$ cat src/rtl/scan_chain_loader.sv
// scan_chain_loader: serially loads a control-register scan chain and captures
// the previous chain contents shifted out of the dummy stage.
// Optional feature macro: READBACK_VERIFY_EN -- adds a second (VERIFY) pass of
// the latched word and a mismatch flag comparing the readback with that word.
module scan_chain_loader #(
    parameter int CHAIN_LEN = 34,
    parameter int CLK_DIV   = 4
) (
    input  logic                 clk,
    input  logic                 reset,
    input  logic                 start,
    input  logic [CHAIN_LEN-1:0] cfg_word,
    output logic                 busy,
    output logic                 done,
    output logic [CHAIN_LEN-1:0] rd_word,
    output logic                 sr_clk,
    output logic                 sr_data,
    input  logic                 sr_dout
`ifdef READBACK_VERIFY_EN
    ,
    output logic                 mismatch
`endif
);

    localparam int DW = (CLK_DIV > 1) ? $clog2(CLK_DIV) : 1;
    localparam int BW = (CHAIN_LEN > 1) ? $clog2(CHAIN_LEN) : 1;
    localparam logic [DW-1:0] DIV_LAST = DW'(CLK_DIV - 1);
    localparam logic [BW-1:0] BIT_LAST = BW'(CHAIN_LEN - 1);

`ifdef READBACK_VERIFY_EN
    typedef enum logic [1:0] {S_IDLE = 2'd0, S_SHIFT = 2'd1, S_DONE = 2'd2, S_VERIFY = 2'd3} state_t;
`else
    typedef enum logic [1:0] {S_IDLE = 2'd0, S_SHIFT = 2'd1, S_DONE = 2'd2} state_t;
`endif

    state_t                 state_q, state_d;
    logic [DW-1:0]          div_cnt_q, div_cnt_d;
    logic [BW-1:0]          bit_cnt_q, bit_cnt_d;
    logic [CHAIN_LEN-1:0]   word_q, word_d;      // latched load word
    logic [CHAIN_LEN-1:0]   tx_q, tx_d;          // outgoing bits, MSB is next to send
    logic [CHAIN_LEN-1:0]   cap_q, cap_d;        // samples from sr_dout, first sample ends at MSB
    logic [CHAIN_LEN-1:0]   rd_word_q, rd_word_d;
    logic                   busy_q, busy_d;
    logic                   done_q, done_d;
    logic                   sr_clk_q, sr_clk_d;
    logic                   sr_data_q, sr_data_d;
    logic                   mismatch_q, mismatch_d;
    logic                   pass_end;

    // Next-state and next-output computation for the load sequencer
    always_comb begin
        state_d    = state_q;
        div_cnt_d  = div_cnt_q;
        bit_cnt_d  = bit_cnt_q;
        word_d     = word_q;
        tx_d       = tx_q;
        cap_d      = cap_q;
        rd_word_d  = rd_word_q;
        busy_d     = busy_q;
        done_d     = 1'b0;
        sr_clk_d   = sr_clk_q;
        sr_data_d  = sr_data_q;
        mismatch_d = mismatch_q;
        pass_end   = 1'b0;

        case (state_q)
            S_IDLE: begin
                sr_clk_d  = 1'b0;
                sr_data_d = 1'b0;
                if (start) begin
                    word_d    = cfg_word;
                    tx_d      = cfg_word;
                    sr_data_d = cfg_word[CHAIN_LEN-1];
                    bit_cnt_d = '0;
                    div_cnt_d = '0;
                    busy_d    = 1'b1;
                    state_d   = S_SHIFT;
                end
            end
`ifdef READBACK_VERIFY_EN
            S_SHIFT, S_VERIFY: begin
`else
            S_SHIFT: begin
`endif
                if (div_cnt_q != DIV_LAST) begin
                    div_cnt_d = div_cnt_q + DW'(1);
                end else begin
                    div_cnt_d = '0;
                    if (!sr_clk_q) begin
                        // rising edge of sr_clk: the chain shifts, capture its output
                        sr_clk_d = 1'b1;
                        cap_d    = {cap_q[CHAIN_LEN-2:0], sr_dout};
                    end else if (bit_cnt_q != BIT_LAST) begin
                        // falling edge: present the next bit
                        sr_clk_d  = 1'b0;
                        bit_cnt_d = bit_cnt_q + BW'(1);
                        tx_d      = tx_q << 1;
                        sr_data_d = tx_q[CHAIN_LEN-2];
                    end else begin
                        sr_clk_d  = 1'b0;
                        bit_cnt_d = '0;
                        pass_end  = 1'b1;
                    end
                end
            end
            S_DONE: begin
                state_d = S_IDLE;
            end
            default: begin
                state_d = S_IDLE;
            end
        endcase

        if (pass_end) begin
`ifdef READBACK_VERIFY_EN
            if (state_q == S_SHIFT) begin
                // second pass starts immediately with the same word
                state_d   = S_VERIFY;
                tx_d      = word_q;
                sr_data_d = word_q[CHAIN_LEN-1];
            end else begin
                state_d    = S_DONE;
                busy_d     = 1'b0;
                done_d     = 1'b1;
                sr_data_d  = 1'b0;
                rd_word_d  = cap_q;
                mismatch_d = (cap_q != word_q);
            end
`else
            state_d    = S_DONE;
            busy_d     = 1'b0;
            done_d     = 1'b1;
            sr_data_d  = 1'b0;
            rd_word_d  = cap_q;
`endif
        end
    end

    // State and registered outputs, cleared asynchronously by reset
    always_ff @(posedge clk or posedge reset) begin
        if (reset) begin
            state_q    <= S_IDLE;
            div_cnt_q  <= '0;
            bit_cnt_q  <= '0;
            word_q     <= '0;
            tx_q       <= '0;
            cap_q      <= '0;
            rd_word_q  <= '0;
            busy_q     <= 1'b0;
            done_q     <= 1'b0;
            sr_clk_q   <= 1'b0;
            sr_data_q  <= 1'b0;
            mismatch_q <= 1'b0;
        end else begin
            state_q    <= state_d;
            div_cnt_q  <= div_cnt_d;
            bit_cnt_q  <= bit_cnt_d;
            word_q     <= word_d;
            tx_q       <= tx_d;
            cap_q      <= cap_d;
            rd_word_q  <= rd_word_d;
            busy_q     <= busy_d;
            done_q     <= done_d;
            sr_clk_q   <= sr_clk_d;
            sr_data_q  <= sr_data_d;
            mismatch_q <= mismatch_d;
        end
    end

    assign busy    = busy_q;
    assign done    = done_q;
    assign rd_word = rd_word_q;
    assign sr_clk  = sr_clk_q;
    assign sr_data = sr_data_q;
`ifdef READBACK_VERIFY_EN
    assign mismatch = mismatch_q;
`else
    // single-pass build has no compare output
    logic unused_mismatch;
    assign unused_mismatch = mismatch_q;
`endif

endmodule

$ cat config.mk
export PLATFORM = asap7
export DESIGN_NAME = scan_chain_loader
export DESIGN_NICKNAME = d
export VERILOG_FILES = /design/src/rtl/scan_chain_loader.sv
export SDC_FILE = /design/constraint.sdc
export NUM_CORES = 1
export LEC_CHECK = 0
export ABC_AREA = 0
export BUFFER_PORTS_ARGS = -buffer_cell BUFx3_ASAP7_75t_R
export CORE_ASPECT_RATIO = 1.1
export CORE_UTILIZATION = 56
export CORNER = BC
export CTS_CLUSTER_SIZE = 40
export DETAILED_ROUTE_END_ITERATION = 8
export PLACE_DENSITY = 0.86
export SYNTH_ARGS = -nofsm -noshare
export SYNTH_HDL_FRONTEND = slang
export SYNTH_SLANG_ARGS = --single-unit
$ cat constraint.sdc
# times in ps, capacitances in fF
create_clock -name clk -period 290 [get_ports clk]
set_clock_uncertainty 20 [all_clocks]
set_input_delay 0 -clock clk [delete_from_list [all_inputs] [get_ports clk]]
set_output_delay 0 -clock clk [all_outputs]
set_load 2 [all_outputs]
==> out/summary.md, run 1 <==
## Yosys
• **cell accounting for the most synthesized area** DFFASRHQNx1_ASAP7_75t_R
• **portion of synthesized cell area occupied by the leading cell type** 52.5%
• **synth unique cells** 29
• **gate count of the mapped netlist** 534
• **main area contributors after synthesis** DFFASRHQNx1_ASAP7_75t_R (53%), AOI21x1_ASAP7_75t_R (9.6%), AND3x1_ASAP7_75t_R (7.3%)
• **post-synthesis area per instance** 0.155 sq um
• **sequential element share of the synthesized area** 52.5%
• **cell area after synthesis** 83.0 sq um
• **Warnings, synthesis** 1
• **most used flip-flop cell after synthesis** DFFASRHQNx1_ASAP7_75t_R
• **share of async-settable or async-resettable flops after synthesis** 100%
• **Yosys reg bits** 115

## Placed design
• **Post-DP Area** 94.8 sq um
• **count of buffers from port buffering** 75
• **Detailed Place HPWL** 982 um
• **Placer Congestion** 0.546

## Finish
• **ratio of cells with drive above 1 in the final layout** 39.5%
• **Layout Cell Area excl Fill** 114 sq um
• **ANT cells** 0
• **NumNets Final** 943
• **Final Core Density** 77.8%
• **number of fill cells in the layout** 570
• **area added between synthesis and finish** 37.4%

## Global routing
• **GRT Max-Usage Layer** M2
• **via count of the first global-routing pass** 6031
• **global-route M4 utilization** 4.13%
• **pin count of the biggest net entering global routing** 47
• **global-route track usage on M2** 24.7%
• **Total Routing Usage GR** 11.5%
• **grt total ovfl** 0
• **wire length of the first global-routing pass** 2930 um
• **grt M3 use** 24.5%

## Timing
• **minimum clock period** 273 ps
• **top achievable clock speed** 3670 MHz
• **number of setup violations in the final report** 0
• **share of the cycle needed by the critical path after routing** 94.0%
• **Final Hold Violating Endpoints** 0
• **Worst Max-Slew Pin Slew** 131 ps
• **tightest slew margin relative to the limit** 59.0%
• **setup TNS** 0 ps
• **Final Max Tran Viols** 0
• **RSZ-0062 raised after global routing** false

## Clock tree
• **worst-case clock buffer depth** 2
• **post-CTS setup-driven buffer insertion count** 0
• **clock tree root driver cell** BUFx4_ASAP7_75t_R
• **clock transition at the registers of the reported paths** 11 ps
• **Max H-tree Level** 4
• **clock latency at the later pin of the worst-skew pair** 62 ps
• **clock net sink count** 115
• **CTS tree** built
• **CTS buffer count** 17

## Die
• **die area** 201 sq um
• **floorplan die height** 14.8 um
• **starting density of the core** 56.6%
• **number of placed I/O pins** 76
• **number of placement rows** 47
• **core area** 147 sq um
• **die boundary width** 13.6 um

## Critical path
• **Req. time, crit path** 317 ps
• **kind of end point of the critical path** register
• **sort of element at the start of the critical path** register
• **peak fanout along the critical path** 33
• **start-to-end type of the worst setup path** reg -> reg
• **arrival time worst endpoint** 300 ps

## Route
• **mean number of vias per cell** 6.56
• **via count** 6641
• **DR WL/cell** 1.86 um
• **antenna-violating nets left** 0
• **post-detailed-route DRC marker count** 0
• **TritonRoute pass-1 iters** 4
• **initial detailed-routing violation count** 155
• **total wirelength of the detailed-routed design** 1880 um

## Job
• **max-cap violation count** 0

## Pwr
• **LEAKAGE** 61.3 nW
• **total power divided by cell area** 20600 mW/mm^2
• **VDD IR-drop max** 0.00706 V

## Status
• **status** finished, final reports clean

## Worst hold path
• **path type of the worst min-delay path** in -> reg

-- stage by stage --
step	setup WS (ps)	total power [mW]	instances	hold WS (ps)
global placement	51.8	1.40	789	-6.85
floorplan	57.2	1.38	648	-18.1
detailed placement	45.5	1.41	789	-6.85
finish	17.3	2.35	1012	2.78
global route	13.5	2.41	1012	0.353
CTS	27.2	2.30	987	-53.0
-- path summary, 6_finish.rpt --
path | endpoint | depth (start not counted) | slack [ps] | startpoint
min in group asynchronous | cap_q[14] | 9 | 12 | reset
hold reg to reg | cap_q[8] | 1 | 18 | cap_q[7]
max in group asynchronous | rd_word[29] | 9 | 176 | reset
setup / recovery | tx_q[0] | 6 | 17 | bit_cnt_q[3]
hold / removal | cap_q[0] | 8 | 3 | sr_dout
setup reg to reg | tx_q[0] | 6 | 17 | bit_cnt_q[3]
-- report_power, final --
part	internal [mW]	switching, mW
Sequential	0.717	0.145
Combinational	0.416	0.349
Clock	0.452	0.271
Total	1.59	0.765
-- Yosys cell counts (6+ instances only) --
cell type,n
BUFx3_ASAP7_75t_R,10
OR3x1_ASAP7_75t_R,6
AND3x1_ASAP7_75t_R,69
AOI22x1_ASAP7_75t_R,32
BUFx2_ASAP7_75t_R,25
OA21x2_ASAP7_75t_R,6
INVx1_ASAP7_75t_R,83
AO21x1_ASAP7_75t_R,12
AOI21x1_ASAP7_75t_R,68
AND2x2_ASAP7_75t_R,38
NAND2x1_ASAP7_75t_R,6
DFFASRHQNx1_ASAP7_75t_R,115
AO22x1_ASAP7_75t_R,32
-- worst max-delay path, stage by stage (launching register included) --
cell and delay, ps:
DFFASRHQNx1_ASAP7_75t_R 59, AND2x2_ASAP7_75t_R 20, AND5x2_ASAP7_75t_R 45, AO21x1_ASAP7_75t_R 21, BUFx6f_ASAP7_75t_R 23, AO22x1_ASAP7_75t_R 31
BUFx2_ASAP7_75t_R 14
-- cell usage in the layout (no fill, tap or decap), types with 4 or more instances in the layout --
master                   Yosys  final
AND2x2_ASAP7_75t_R          38     38
BUFx10_ASAP7_75t_R           0     16
AO22x1_ASAP7_75t_R          32     32
BUFx2_ASAP7_75t_R           25    191
OA21x2_ASAP7_75t_R           6      6
BUFx12_ASAP7_75t_R           0      4
NAND2x1_ASAP7_75t_R          6      6
INVx1_ASAP7_75t_R           83     82
BUFx3_ASAP7_75t_R           10     84
INVx3_ASAP7_75t_R            0      4
BUFx6f_ASAP7_75t_R           4      7
OAI21x1_ASAP7_75t_R          4      4
NOR2x1_ASAP7_75t_R           4      4
TIEHIx1_ASAP7_75t_R          1    115
OR3x1_ASAP7_75t_R            6      6
AND3x1_ASAP7_75t_R          69     69
AO21x1_ASAP7_75t_R          12     12
AOI22x1_ASAP7_75t_R         32     32
DFFASRHQNx1_ASAP7_75t_R    115    115
INVx4_ASAP7_75t_R            0      5
AOI21x1_ASAP7_75t_R         68     68
-- what timing repair did --
action	in CTS	in global routing
hold buffers	166	25
setup endpoints to repair	0	0
hold endpoints to repair	138	120
gates resized for setup	0	0
-- sequential cells by signal (all words and copies together) (netlist names) --
signal / flops
div_cnt_q: 2
cap_q: 34
done: 1
state_q: 2
busy: 1
sr_clk: 1
tx_q: 33
sr_data: 1
rd_word: 34
bit_cnt_q: 6
-- cell families after synthesis --
group,synth area share [%]
compound gates,23.4
simple gates,14.4
buf+inv,9.62
flops,52.5
other cells,0.0527
-- cell type report --
class | count | area [sq um] | share of cell area, %
clock buffers | 22 | 4.48 | 3.92
clock inverters | 10 | 0.831 | 0.729
inverters | 84 | 3.70 | 3.25
multi-input cells | 290 | 31.4 | 27.5
flip-flops and latches | 115 | 43.6 | 38.2
well taps | 94 | 2.74 | 2.40
tie cells | 115 | 5.03 | 4.41
repair buffers | 282 | 22.3 | 19.5
-- layer usage --
layer / wire, um / up-vias
M3: 1020 / 550
M2: 579 / 3585
M7: 0 / -
M1: - / 2432
M5: 66 / 0
M6: 0 / 0
M4: 217 / 74
Note: power is estimated with default switching activity, not from simulation.
==> run 2, diff against run 1 <==
Settings changed: PLACE_DENSITY 0.86 to 0.85.
==> out/summary.md, run 2 (synthesis results as in run 1) <==
## Status
• **status** finished with violations
• **failing checks** hold timing

## Critical path
• **start-to-end type of the worst setup path** reg -> reg
• **reg-to-reg slack, setup** 18 ps, about the same
• **kind of end point of the critical path** register
• **critical register-to-register path startpoint** state_q[0]
• **cell breakdown of the critical path** INVx2, BUFx3, NAND2x1, BUFx3, AO22x1, BUFx2, AOI22x1, BUFx2
• **Req. time, crit path** 317 ps, about the same
• **sort of element at the start of the critical path** register
• **library cell contributing the largest single delay on the critical path** DFFASRHQNx1_ASAP7_75t_R
• **Critical Path Max Stage Delay** 55 ps, -4 ps
• **peak fanout along the critical path** 19, -42%
• **depth of the most critical reg-to-reg path** 8, +2
• **Crit Reg-Reg Endpoint** tx_q[14]
• **arrival time worst endpoint** 299 ps, about the same

## Clock tree
• **clock tree root driver cell** BUFx4_ASAP7_75t_R
• **Post-CTS Resized** 0, unchanged
• **Max H-tree Level** 4, unchanged
• **worst-case clock buffer depth** 2, unchanged
• **clock net sink count** 115, unchanged
• **CTS tree** built
• **clock transition at the registers of the reported paths** 11 ps, about the same
• **CTS buffer count** 17, unchanged
• **clock latency at the later pin of the worst-skew pair** 61 ps, about the same
• **post-CTS setup-driven buffer insertion count** 0, unchanged

## Route
• **DR WL/cell** 1.87 um, +0.98%
• **antenna-violating nets left** 0, unchanged
• **via count** 6699, +0.87%
• **TritonRoute pass-1 iters** 4, unchanged
• **post-detailed-route DRC marker count** 0, unchanged
• **initial detailed-routing violation count** 146, -5.8%
• **mean number of vias per cell** 6.60, +0.58%
• **total wirelength of the detailed-routed design** 1900 um, +1.3%

## Pwr
• **total power divided by cell area** 20800 mW/mm^2, +0.75%
• **clock share of power** 31.0%, +0.2 points
• **sequential group share of total power** 36.3%, -0.4 points
• **power share of the combinational group** 32.7%, +0.2 points
• **Net Sw Frac** 31.9%, -0.66 points
• **overall power consumption** 2.37 mW, +1.0%
• **Cell Int Power** 1.62 mW, +2.0%
• **switching pwr** 757 uW, -1.0%
• **VDD IR-drop max** 0.00632 V, -11%
• **LEAKAGE** 61.5 nW, +0.27%

## Die
• **number of placement rows** 47, unchanged
• **floorplan die height** 14.8 um, unchanged
• **starting density of the core** 56.6%, unchanged
• **number of placed I/O pins** 76, unchanged
• **die boundary width** 13.6 um, unchanged
• **die area** 201 sq um, unchanged
• **core area** 147 sq um, unchanged

## Placed design
• **Detailed Place HPWL** 1010 um, +3.1%
• **Placer Congestion** 0.556, +1.9%
• **count of buffers from port buffering** 75, unchanged

## Finish
• **ratio of cells with drive above 1 in the final layout** 39.7%, +0.20 points
• **NumNets Final** 947, +0.42%
• **area added between synthesis and finish** 37.7%
• **commonest non-fill, non-tap cells in the layout** BUFx2_ASAP7_75t_R (192), DFFASRHQNx1_ASAP7_75t_R (115), TIEHIx1_ASAP7_75t_R (115), BUFx3_ASAP7_75t_R (90), INVx1_ASAP7_75t_R (82)
• **leading cell type in the layout, fill and taps excluded** BUFx2_ASAP7_75t_R
• **ANT cells** 0, unchanged

## Timing
• **setup TNS** 0 ps, unchanged
• **minimum clock period** 272 ps, -0.575 ps
• **worst hold slack after final layout** -3.83 ps, -6.61 ps
• **RSZ-0062 raised after global routing** false
• **Final Max Tran Viols** 0, unchanged
• **tightest slew margin relative to the limit** 57.6%, -1.4 points
• **top achievable clock speed** 3670 MHz, +0.21%
• **number of setup violations in the final report** 0, unchanged
• **share of the cycle needed by the critical path after routing** 93.8%, -0.20 points
• **Worst Max-Slew Pin Slew** 136 ps, +4.36 ps
• **Final Hold Violating Endpoints** 2, +2

## Global routing
• **via count of the first global-routing pass** 6264, +3.9%
• **pin count of the biggest net entering global routing** 43, -8.5%
• **Total Routing Usage GR** 11.7%, +0.19 points
• **grt total ovfl** 0, unchanged
• **wire length of the first global-routing pass** 2980 um, +1.8%

## Worst hold path
• **path type of the worst min-delay path** in -> async

## Job
• **max-cap violation count** 0, unchanged

[run 2: cell count changes in the layout (fill, tap and decap cells not counted)]
cell / previous run / this run
BUFx3_ASAP7_75t_R: 84 / 90
INVx5_ASAP7_75t_R: 1 / 0
BUFx8_ASAP7_75t_R: 1 / 3
BUFx6f_ASAP7_75t_R: 7 / 5
INVx4_ASAP7_75t_R: 5 / 2
BUFx2_ASAP7_75t_R: 191 / 192
[run 2: worst max path at each step]
stage | start | to
2_1_floorplan | reset | bit_cnt_q[0]
3_3_place_gp | div_cnt_q[1] | tx_q[21]
3_5_place_dp | state_q[0] | rd_word[21]
4_1_cts | div_cnt_q[1] | tx_q[18]
5_1_grt | state_q[0] | tx_q[14]
6_report | state_q[0] | tx_q[14]
[run 2: final cells by class]
| type | instances | area (sq um) |
|---|---|---|
| clock inverters | 6 | 0.467 |
| inverters | 84 | 3.70 |
| flip-flops and latches | 115 | 43.6 |
| clock buffers | 25 | 4.90 |
| fillers | 546 | 32.3 |
| tie cells | 115 | 5.03 |
| repair buffers | 286 | 22.5 |
| multi-input cells | 290 | 31.4 |
| well taps | 94 | 2.74 |
[run 2: metal layers]
layer	global-route usage [%]	vias to the layer above	wire, um
M4	3.37	80	221
M3	25.4	582	1040
M2	24.6	3598	573
M1	-	2439	-
M5	3.77	0	70
M7	0	-	0
M6	0	0	0
[run 2: per-stage QoR]
stage               worst slack, ps  std cells  hold slack, ps  cell area (sq um)  util [%]
finish                         17.9       1015           -3.83                114      78.0
global route                   15.0       1015           0.950                114      78.0
CTS                            30.4        992           -34.8                113      76.8
detailed placement             43.9        793           -6.60               95.1      64.8
global placement               50.2        793           -6.69               95.1      64.8
floorplan                      57.2        648           -18.1               88.0         -
[run 2: repair_timing]
action	CTS	global route
hold endpoints to repair	160	18
hold buffers	168	23
endpoints found under the setup margin	0	0
[run 2: critical path: cells and delay by family, from the launching register on]
family,cells,cell delay (ps)
compound gates,2,34
simple gates,1,12
flops,1,55
buf+inv,5,123
[run 2: power by group through the flow]
| stage | logic [mW] | registers, mW | clock network (mW) |
|---|---|---|---|
| 2_1_floorplan | 0.534 | 0.844 | 0 |
| 3_3_place_gp | 0.543 | 0.860 | 0 |
| 3_5_place_dp | 0.555 | 0.864 | 0 |
| 4_1_cts | 0.739 | 0.855 | 0.732 |
| 5_1_grt | 0.804 | 0.868 | 0.757 |
| 6_report | 0.775 | 0.862 | 0.737 |
